## config.mk

```make
export PLATFORM = ihp-sg13g2
export DESIGN_NAME = morse_tx
export DESIGN_NICKNAME = d
export VERILOG_FILES = /design/src/rtl/morse_tx.sv
export SDC_FILE = /design/constraint.sdc
export NUM_CORES = 1
export LEC_CHECK = 0
export ABC_AREA = 1
export BUFFER_PORTS_ARGS = -buffer_cell sg13g2_buf_2
export CAP_MARGIN = 10
export CORE_MARGIN = 20
export CORE_UTILIZATION = 50
export CTS_CLUSTER_DIAMETER = 100
export CTS_CLUSTER_SIZE = 8
export DETAILED_ROUTE_END_ITERATION = 10
export PLACE_DENSITY_LB_ADDON = 0.12
export SLEW_MARGIN = 0
export SYNTH_ARGS = -nofsm -noshare
export SYNTH_HDL_FRONTEND = slang
export SYNTH_SLANG_ARGS = --single-unit
```

## constraint.sdc

```tcl
create_clock -name clk -period 7 [get_ports clk]
set_clock_uncertainty 0.15 [all_clocks]
set_input_delay 0.7 -clock clk [delete_from_list [all_inputs] [get_ports clk]]
set_output_delay 0.7 -clock clk [all_outputs]
set_load 0.03 [all_outputs]
```

## src/rtl/morse_tx.sv

```systemverilog
// Morse key-line transmitter: takes one ASCII character per valid/ready handshake and
// emits the timed on/off key line plus dot/dash/end-of-character symbol strobes.
module morse_tx #(
  parameter int unsigned UNIT_CYCLES = 12500000
) (
  input  logic       clk,
  input  logic       rst,
  input  logic [7:0] ch_data,
  input  logic       ch_valid,
  output logic       ch_ready,
  output logic       key_out,
  output logic [1:0] sym_out,
  output logic       sym_valid,
  output logic       busy,
  output logic       bad_char
);

  // Handshake: a character transfers on a rising clk edge where ch_valid & ch_ready;
  // ch_data is captured on that edge and ch_ready drops in the following cycle.

  typedef enum logic [2:0] {
    S_IDLE     = 3'd0,
    S_MARK     = 3'd1,
    S_EL_GAP   = 3'd2,
    S_CHAR_GAP = 3'd3,
    S_WORD_GAP = 3'd4
  } state_t;

  localparam logic [1:0] SYM_DOT  = 2'b01;
  localparam logic [1:0] SYM_DASH = 2'b10;
  localparam logic [1:0] SYM_EOC  = 2'b11;

  localparam logic [30:0] CNT_1U = 31'(UNIT_CYCLES - 1);
  localparam logic [30:0] CNT_3U = 31'(3 * UNIT_CYCLES - 1);
  localparam logic [30:0] CNT_7U = 31'(7 * UNIT_CYCLES - 1);

  state_t      state_q;
  logic [30:0] cnt_q;
  logic [2:0]  idx_q;
  logic [2:0]  len_q;
  logic [4:0]  pat_q;
  logic        ready_q;
  logic        key_q;
  logic [1:0]  sym_q;
  logic        sym_valid_q;
  logic        busy_q;
  logic        bad_q;

  logic [7:0]  uc;
  logic [7:0]  lut;
  logic [2:0]  lut_len;
  logic [4:0]  lut_pat;
  logic        is_space;
  logic [4:0]  pat_rem;

  // Table entry is {length, pattern}; pattern bit i is element i (1 = dash). Length 0 = not a letter/digit.
  always_comb begin
    uc  = (ch_data >= 8'h61 && ch_data <= 8'h7A) ? ch_data - 8'h20 : ch_data;
    lut = 8'h00;
    case (uc)
      "A": lut = {3'd2, 5'b00010};
      "B": lut = {3'd4, 5'b00001};
      "C": lut = {3'd4, 5'b00101};
      "D": lut = {3'd3, 5'b00001};
      "E": lut = {3'd1, 5'b00000};
      "F": lut = {3'd4, 5'b00100};
      "G": lut = {3'd3, 5'b00011};
      "H": lut = {3'd4, 5'b00000};
      "I": lut = {3'd2, 5'b00000};
      "J": lut = {3'd4, 5'b01110};
      "K": lut = {3'd3, 5'b00101};
      "L": lut = {3'd4, 5'b00010};
      "M": lut = {3'd2, 5'b00011};
      "N": lut = {3'd2, 5'b00001};
      "O": lut = {3'd3, 5'b00111};
      "P": lut = {3'd4, 5'b00110};
      "Q": lut = {3'd4, 5'b01011};
      "R": lut = {3'd3, 5'b00010};
      "S": lut = {3'd3, 5'b00000};
      "T": lut = {3'd1, 5'b00001};
      "U": lut = {3'd3, 5'b00100};
      "V": lut = {3'd4, 5'b01000};
      "W": lut = {3'd3, 5'b00110};
      "X": lut = {3'd4, 5'b01001};
      "Y": lut = {3'd4, 5'b01101};
      "Z": lut = {3'd4, 5'b00011};
      "0": lut = {3'd5, 5'b11111};
      "1": lut = {3'd5, 5'b11110};
      "2": lut = {3'd5, 5'b11100};
      "3": lut = {3'd5, 5'b11000};
      "4": lut = {3'd5, 5'b10000};
      "5": lut = {3'd5, 5'b00000};
      "6": lut = {3'd5, 5'b00001};
      "7": lut = {3'd5, 5'b00011};
      "8": lut = {3'd5, 5'b00111};
      "9": lut = {3'd5, 5'b01111};
      default: lut = 8'h00;
    endcase
    lut_len  = lut[7:5];
    lut_pat  = lut[4:0];
    is_space = (ch_data == 8'h20);
  end

  // idx_q already points at the upcoming element while in EL_GAP.
  assign pat_rem = pat_q >> idx_q;

  always_ff @(posedge clk) begin
    if (rst) begin
      state_q     <= S_IDLE;
      cnt_q       <= '0;
      idx_q       <= '0;
      len_q       <= '0;
      pat_q       <= '0;
      ready_q     <= 1'b0;
      key_q       <= 1'b0;
      sym_q       <= 2'b00;
      sym_valid_q <= 1'b0;
      busy_q      <= 1'b0;
      bad_q       <= 1'b0;
    end else begin
      sym_valid_q <= 1'b0;
      sym_q       <= 2'b00;
      bad_q       <= 1'b0;
      case (state_q)
        S_IDLE: begin
          ready_q <= 1'b1;
          busy_q  <= 1'b0;
          key_q   <= 1'b0;
          if (ch_valid && ready_q) begin
            if (lut_len != 3'd0) begin
              state_q     <= S_MARK;
              len_q       <= lut_len;
              pat_q       <= lut_pat;
              idx_q       <= 3'd0;
              cnt_q       <= lut_pat[0] ? CNT_3U : CNT_1U;
              key_q       <= 1'b1;
              busy_q      <= 1'b1;
              ready_q     <= 1'b0;
              sym_valid_q <= 1'b1;
              sym_q       <= lut_pat[0] ? SYM_DASH : SYM_DOT;
            end else if (is_space) begin
              state_q <= S_WORD_GAP;
              cnt_q   <= CNT_7U;
              busy_q  <= 1'b1;
              ready_q <= 1'b0;
            end else begin
              bad_q <= 1'b1;
            end
          end
        end
        S_MARK: begin
          if (cnt_q != 31'd0) begin
            cnt_q <= cnt_q - 31'd1;
          end else if (idx_q == len_q - 3'd1) begin
            state_q     <= S_CHAR_GAP;
            cnt_q       <= CNT_3U;
            key_q       <= 1'b0;
            sym_valid_q <= 1'b1;
            sym_q       <= SYM_EOC;
          end else begin
            state_q <= S_EL_GAP;
            cnt_q   <= CNT_1U;
            key_q   <= 1'b0;
            idx_q   <= idx_q + 3'd1;
          end
        end
        S_EL_GAP: begin
          if (cnt_q != 31'd0) begin
            cnt_q <= cnt_q - 31'd1;
          end else begin
            state_q     <= S_MARK;
            cnt_q       <= pat_rem[0] ? CNT_3U : CNT_1U;
            key_q       <= 1'b1;
            sym_valid_q <= 1'b1;
            sym_q       <= pat_rem[0] ? SYM_DASH : SYM_DOT;
          end
        end
        S_CHAR_GAP, S_WORD_GAP: begin
          if (cnt_q != 31'd0) begin
            cnt_q <= cnt_q - 31'd1;
          end else begin
            state_q <= S_IDLE;
            busy_q  <= 1'b0;
            ready_q <= 1'b1;
          end
        end
        default: begin
          state_q <= S_IDLE;
          key_q   <= 1'b0;
          busy_q  <= 1'b0;
          ready_q <= 1'b0;
        end
      endcase
    end
  end

  assign ch_ready  = ready_q;
  assign key_out   = key_q;
  assign sym_out   = sym_q;
  assign sym_valid = sym_valid_q;
  assign busy      = busy_q;
  assign bad_char  = bad_q;

endmodule

```

# [Word-level counts from Yosys, hierarchy flattened]
# Memory sizes are Yosys's and may differ from the RTL's.
# Index checks and enable logic that the tools add are counted.
[word_totals] regBits=52 mem_bits_ro=1024 in_bits=11 output_inout_bits=7 wordCells=103 mem_count=1
[classes] addsub=4 order_cmp=2 n_eq_ne=14 shifts=1 muxes=50 n_bitwise=4 n_reduce_logical=16
[memory_table] name="(no name shown)" words=128 width=8 read_ports=1 rd_clocked_by_memory_dff=0 wr=0 line_no="60" text="case (uc)"
[op_table] operator="31-bit two-way mux" n=6
[op_table] operator="31-bit one-hot mux with 4 select lines" n=1
[op_table] operator="26-bit two-way mux" n=3
[op_table] operator="31-bit nonzero test" n=1
[op_table] operator="31-bit by 1-bit subtractor with 31-bit output (second input constant)" n=1
[op_table] operator="3-bit two-way mux" n=10
[op_table] operator="8-bit two-way mux" n=2
[op_table] operator="1-bit two-way mux" n=14
[op_table] operator="2-bit two-way mux" n=7
[op_table] operator="2-bit != test (second input constant)" n=7
[op_table] operator="3-bit one-hot mux with 4 select lines" n=1
[op_table] operator="5-bit AND reduction" n=2
[op_table] operator="1-bit one-hot mux with 3 select lines" n=3
[op_table] operator="8-bit by 6-bit equality test with 1-bit output (second input constant)" n=1
[op_table] operator="8-bit by 7-bit greater-or-equal comparator with 1-bit output (second input constant)" n=1
[op_table] operator="8-bit by 7-bit less-or-equal comparator with 1-bit output (second input constant)" n=1
[op_table] operator="8-bit by 6-bit subtractor with 8-bit output (second input constant)" n=1
[op_table] operator="3-bit by 2-bit equality test with 1-bit output (second input constant)" n=2
[op_table] operator="2-bit one-hot mux with 3 select lines" n=1
[op_table] operator="3-bit one-hot mux with 2 select lines" n=1
[op_table] operator="3-bit AND reduction" n=2
[op_table] operator="5-bit by 3-bit right shift with 1-bit output" n=1
[op_table] operator="1-bit inverter" n=4
[op_table] operator="1-bit one-hot mux with 4 select lines" n=1
[op_table] operator="15 further kinds" n=17

# [Longest topological paths before layout]
# An unclocked memory read counts as a cell.
[logic_depth] depth_word=9 ltp_mapped=22 ltp_nobuf=21

# [Worst setup path before layout]
# No wires, ideal clock.
[synth_path] path_type="input -> register" start="input port ch_data[2]" end="register cnt_q[8]" setup_ns=0.127 arrival_ns=2.466 required_ns=6.723 slack_ns=4.257 path_stages=20 path_buffers=2 cell_sequence="buf_1 > nor2_1 > inv_1 > nand2_1 > o21ai_1 > a21oi_1 > nor3_1 > nand2_1 > o21ai_1 > nand2_1 > nand2_1 > a21oi_1 > inv_1 > a21oi_1 > nor2_1 > nand2_2 > inv_4 > buf_16 > nand3_1 > a21oi_1"
[synth_between] elab_chain_len=9 elab_cells_between_ends=14 cone_classes="1 x add/sub; 2 x order compare; 2 x eq/ne; 5 x mux; 3 x reduce/logical; 1 x memory"
[synth_rtl] element="start: declaration" line_no="8" text="input logic [7:0] ch_data,"
[synth_rtl] element="8-bit by 7-bit greater-or-equal comparator with 1-bit output or 8-bit by 7-bit less-or-equal comparator with 1-bit output (tied branches)" line_no="58" text="uc = (ch_data >= 8'h61 && ch_data <= 8'h7A) ? ch_data - 8'h20 : ch_data;"
[synth_rtl] element="1-bit logical AND" line_no="58"
[synth_rtl] element="8-bit two-way mux" line_no="58"
[synth_rtl] element="memory read 128 x 8 bit"
[synth_rtl] element="8-bit two-way mux" line_no="60"
[synth_rtl] element="3-bit nonzero test" line_no="130" text="if (lut_len != 3'd0) begin"
[synth_rtl] element="31-bit two-way mux" line_no="130"
[synth_rtl] element="31-bit two-way mux" line_no="129" text="if (ch_valid && ready_q) begin"
[synth_rtl] element="31-bit one-hot mux with 4 select lines" line_no="124" text="case (state_q)"
[synth_rtl] element="end signal: assignment" line_no="135" text="cnt_q <= lut_pat[0] ? CNT_3U : CNT_1U;"
[synth_rtl] element="end signal: assignment" line_no="153" text="cnt_q <= cnt_q - 31'd1;"
[synth_rtl] element="end signal: assignment" line_no="169" text="cnt_q <= cnt_q - 31'd1;"
[synth_rtl] element="end: declaration" line_no="38" text="logic [30:0] cnt_q;"
# Parallel ways exist; a longest one is shown, timed or not. The select of a mux whose other input is x is not followed.
# A chain may end at the register's enable or synchronous reset.

# [Worst setup path in the final report]
[layout_path] start="register cnt_q[0]" end="register cnt_q[18]"
[layout_between] elab_chain_len=3 elab_cells_between_ends=8 cone_classes="1 x add/sub; 1 x eq/ne; 4 x mux; 2 x reduce/logical"
[layout_rtl] element="31-bit by 1-bit subtractor with 31-bit output or 31-bit nonzero test (tied branches)"
[layout_rtl] element="31-bit two-way mux, or another cell as far along" line_no="179" text="if (cnt_q != 31'd0) begin"
[layout_rtl] element="31-bit one-hot mux with 4 select lines or 4-bit AND reduction (tied branches)"
# Parallel ways exist; a longest one is shown, timed or not. The select of a mux whose other input is x is not followed.

==> results summary <==
The worst setup path is launched from a flop. After the first detailed-routing iteration, the DRC count stood at 218. The static leakage power came out at 350.7 nW. The Metal2 wire length is a little under 6000 um.

The routed via count came out at ~3400. The clock transition at the registers of the reported paths came out at 60 ps. The average routed wire per standard cell came out at 19.73 um. The number of remaining DRC errors came out at 0. The number of cells on the worst reg-to-reg path is 15.

In this run the critical register-to-register path is launched from cnt_q[0]$_SDFFE_PP0P_. During placement, the flow inserted port buffers numbering 17. The die is 154.1 um wide. The cell at the slowest stage of the critical path is nand4_1. The top fanout value on the critical path is 8. The post-cts repair resize count came out at 0.

The detail-routed via count per cell is 5.815. The library cell occupying the most area in the post-synthesis netlist is dfrbpq_1. The final weighted congestion of routability-driven global placement came out at slightly below 0.5. The die area came out at 0.02375 mm^2. The top-level I/O count is 18. The tap cell count came out at 0. The setup path with the least slack is of type reg2reg. The core area is 0.01247 mm^2.

The routed design has 11620 um of wire. Synthesis produced a netlist whose cell count is 513. Broken down by cell family, the worst path's largest delay share belongs to simple AND/OR/NAND/NOR gates.

Of the post-synthesis cell area, the dominant cell type holds 0.3912. The quantity of hold-fixing buffers added after cts came out at 0. The post-synthesis instance area came out at 0.006512 mm^2. The critical path crosses 15 cells after its start point. The end point of the critical path is cnt_q[18]$_SDFFE_PP0P_. The min-delay analysis places its worst path in the category reg2reg. The number of max-slew violations in the final report was 0. The overall die height came out at roughly 150 um. The via count of the first global-routing pass came out at between 3000 and 4000. Of the available clock period, the critical path in the final layout requires 0.4819.

Summed over all nets, the half-perimeter wirelength after detailed placement is 9222 um. The number of H-tree levels came out at 3. The total global routing track utilization is 0.06768. For the worst setup path, the data required time is 6970 ps. The initial antenna violation count is 0. The global-route wire length before repair came out at 19040 um. The power per cell area came out at 161.8 mW/mm^2. The area growth from synthesis to final layout came out at 8.387%. The root buffer cell is buf_4. The number of inserted diodes came out at 0. The length of routed Metal3 wiring came out at about 5400 um. For this run, the detailed router's first-pass iteration total came to 4. The final critical delay including setup and external delays is 3373 ps.

Among all flip-flop cells after synthesis, the most frequent one is dfrbpq_1. The max-cap violation count is 0. The buffer depth of the longest clock path came out at 2.

In this run the critical register-to-register path is captured at cnt_q[18]$_SDFFE_PP0P_. The number of buffers and inverters on the critical path came out at 2. The synthesized netlist contains 31 unique library cells.

TritonCTS built the clock tree. The setup slack of the most critical reg-to-reg path came out at roughly 3600 ps. The headroom to the max-slew limit is 0.8421.

The largest stage delay on the critical path came out at about 320 ps. By instance count, the leading cell after synthesis is nand2_1. Wire segments on Metal4 add up to 397 um in the final route. The switching share of power came out at 0.3722. The arrival time at the worst endpoint is 3340 ps. The final antenna-violating net count is 0. For this configuration, the core starts out at a cell density of 0.5222. For the pin with the worst max-slew slack, the measured transition is 395.8 ps. Once the clock tree was built, the setup fixing pass inserted 0 buffers. The max-fanout violation count came to 0. The final count of hold timing violations is 0. The clock network latency to the later pin of the worst-skew pair is 240 ps. The critical path goes through nor2_2 -> nand4_1 -> nor3_2 -> nand4_1 -> nor3_2 -> nand4_1 -> nor3_2 -> nand4_1 -> nor3_2 -> nand3_1 -> nand2_2 -> buf_1 -> buf_1 -> nand2_1 -> a21oi_1. The top achievable clock speed came out at 296.4 MHz. The pin count of the biggest net entering global routing is 9.

The synthesized area divided by synthesized cell count is ~13 um^2. The clock power share is 0.103. The net count of the finished layout came out at about 600. The part of the Yosys area used for sequential elements is 0.3912. The number of clock buffers added by TritonCTS is 9. The total negative slack came out at 0 ps. The sequential power share is 0.476. The setup-violating endpoint count in the final report came out at 0.

Setup repair after global routing left no endpoint under its margin. The number of synthesis warnings came out at 1. The internal power consumption came out at ~0.0007 W. IR analysis of the VDD net gives a maximum drop of 3.980 mV. The commonest cells after synthesis are nand2_1, inv_1, a21oi_1, nor2_1, dfrbpq_1. The kind of end point of the critical path is a flop. The number of clock sinks seen by CTS came out at 52. The analysis attributes to net switching a power of about 0.00043 W.

The register bit total from synthesis is 52. The ratio of cells with drive above 1 in the final layout is 0.1019. Before CTS, the worst setup slack after placement is 3656 ps. In the post-synthesis netlist, the biggest area contributors are dfrbpq_1, nand2_1, a21oi_1. The number of inserted filler cells in the final layout is 765.

The worst setup margin is around 3600 ps. The most critical setup path has its startpoint at cnt_q[0]$_SDFFE_PP0P_. The flow ran to the end, and the final reports show no timing, DRC or antenna violations. The placement row count came out at 29.

The combinational cell fraction of total power is 0.421. The overflow left after global routing is 0.
-- cell usage in the layout (no fill, tap or decap), types with 7 or more instances in the layout --
cell type and n:
nor3_2 7, nand2_1 80, inv_1 69, dfrbpq_1 52, buf_2 17, nand2_2 15
nand4_1 7, buf_1 17, buf_4 9, nand2b_1 8, o21ai_1 45, a21oi_1 63
xnor2_1 10, tiehi 52, nor3_1 24, nor2_1 54, nand3_1 32
-- flip-flops by register name, summed over array words and instances (netlist names) --
name	flops
busy	1
ch_ready	1
state_q	3
sym_valid	1
pat_q	5
key_out	1
cnt_q	31
len_q	3
idx_q	3
sym_out	2
bad_char	1
-- layout make-up --
cell class                      instances  area, um^2  share of cell area
Clock buffer                            9       130.6             0.01851
Clock inverter                          4       21.77            0.003085
Inverter                               71       411.9             0.05835
Multi-Input combinational cell        367        3291              0.4663
Sequential cell                        52        2547              0.3609
Tie cell                               52       377.4             0.05347
Timing Repair Buffer                   34       277.6             0.03933
-- how the worst min path moves through the flow --
stage               slack [ps]               endpoint  depth (start not counted)             startpoint
floorplan                  120  pat_q[2]$_SDFFE_PP0P_                          2  pat_q[2]$_SDFFE_PP0P_
global placement           130  pat_q[2]$_SDFFE_PP0P_                          2  pat_q[2]$_SDFFE_PP0P_
detailed placement         140  pat_q[2]$_SDFFE_PP0P_                          2  pat_q[2]$_SDFFE_PP0P_
CTS                        150  pat_q[2]$_SDFFE_PP0P_                          2  pat_q[2]$_SDFFE_PP0P_
global route               170  pat_q[3]$_SDFFE_PP0P_                          2  pat_q[3]$_SDFFE_PP0P_
finish                     150  pat_q[2]$_SDFFE_PP0P_                          2  pat_q[2]$_SDFFE_PP0P_
-- stage by stage --
step	utilization	total power, W	area, um^2	hold slack [ps]	cells
floorplan	-	0.0009510	6882	116.0	564
global placement	0.5538	0.001019	6906	132.9	576
detailed placement	0.5538	0.001029	6906	139.1	576
CTS	0.5660	0.001147	7058	154.1	589
global route	0.5660	0.001224	7058	170.7	589
finish	0.5660	0.001142	7058	150.6	589
-- power by group through the flow --
| stage | clock network [W] | registers (W) | logic (W) |
|---|---|---|---|
| after detailed placement | 0 | 0.000550 | 0.000480 |
| after global placement | 0 | 0.000548 | 0.000471 |
| after floorplan | 0 | 0.000545 | 0.000406 |
| after global routing | 0.000129 | 0.000548 | 0.000546 |
| final | 0.000117 | 0.000544 | 0.000481 |
| after CTS | 0.000120 | 0.000544 | 0.000483 |
-- cell families after synthesis --
logic type      share of synthesized area
buf+inv                            0.1023
xor+xnor                          0.02675
other cells                      0.001115
flops                              0.3912
simple gates                       0.3201
compound gates                     0.1585
-- worst min-delay path, delay by kind of cell, from the launching register on --
kind	cells	cell delay [ps]
buffers and inverters	1	40
flip-flops	1	180
AO/OA/AOI/OAI	1	50
-- layer usage --
metal / part of all wire / GRT usage
Metal2: 0.50 / 0.1624
Metal3: 0.47 / 0.1131
Metal4: 0.034 / 0.0009681
Metal5: 0 / 0
No activity file was read; power rests on OpenSTA's default activity.
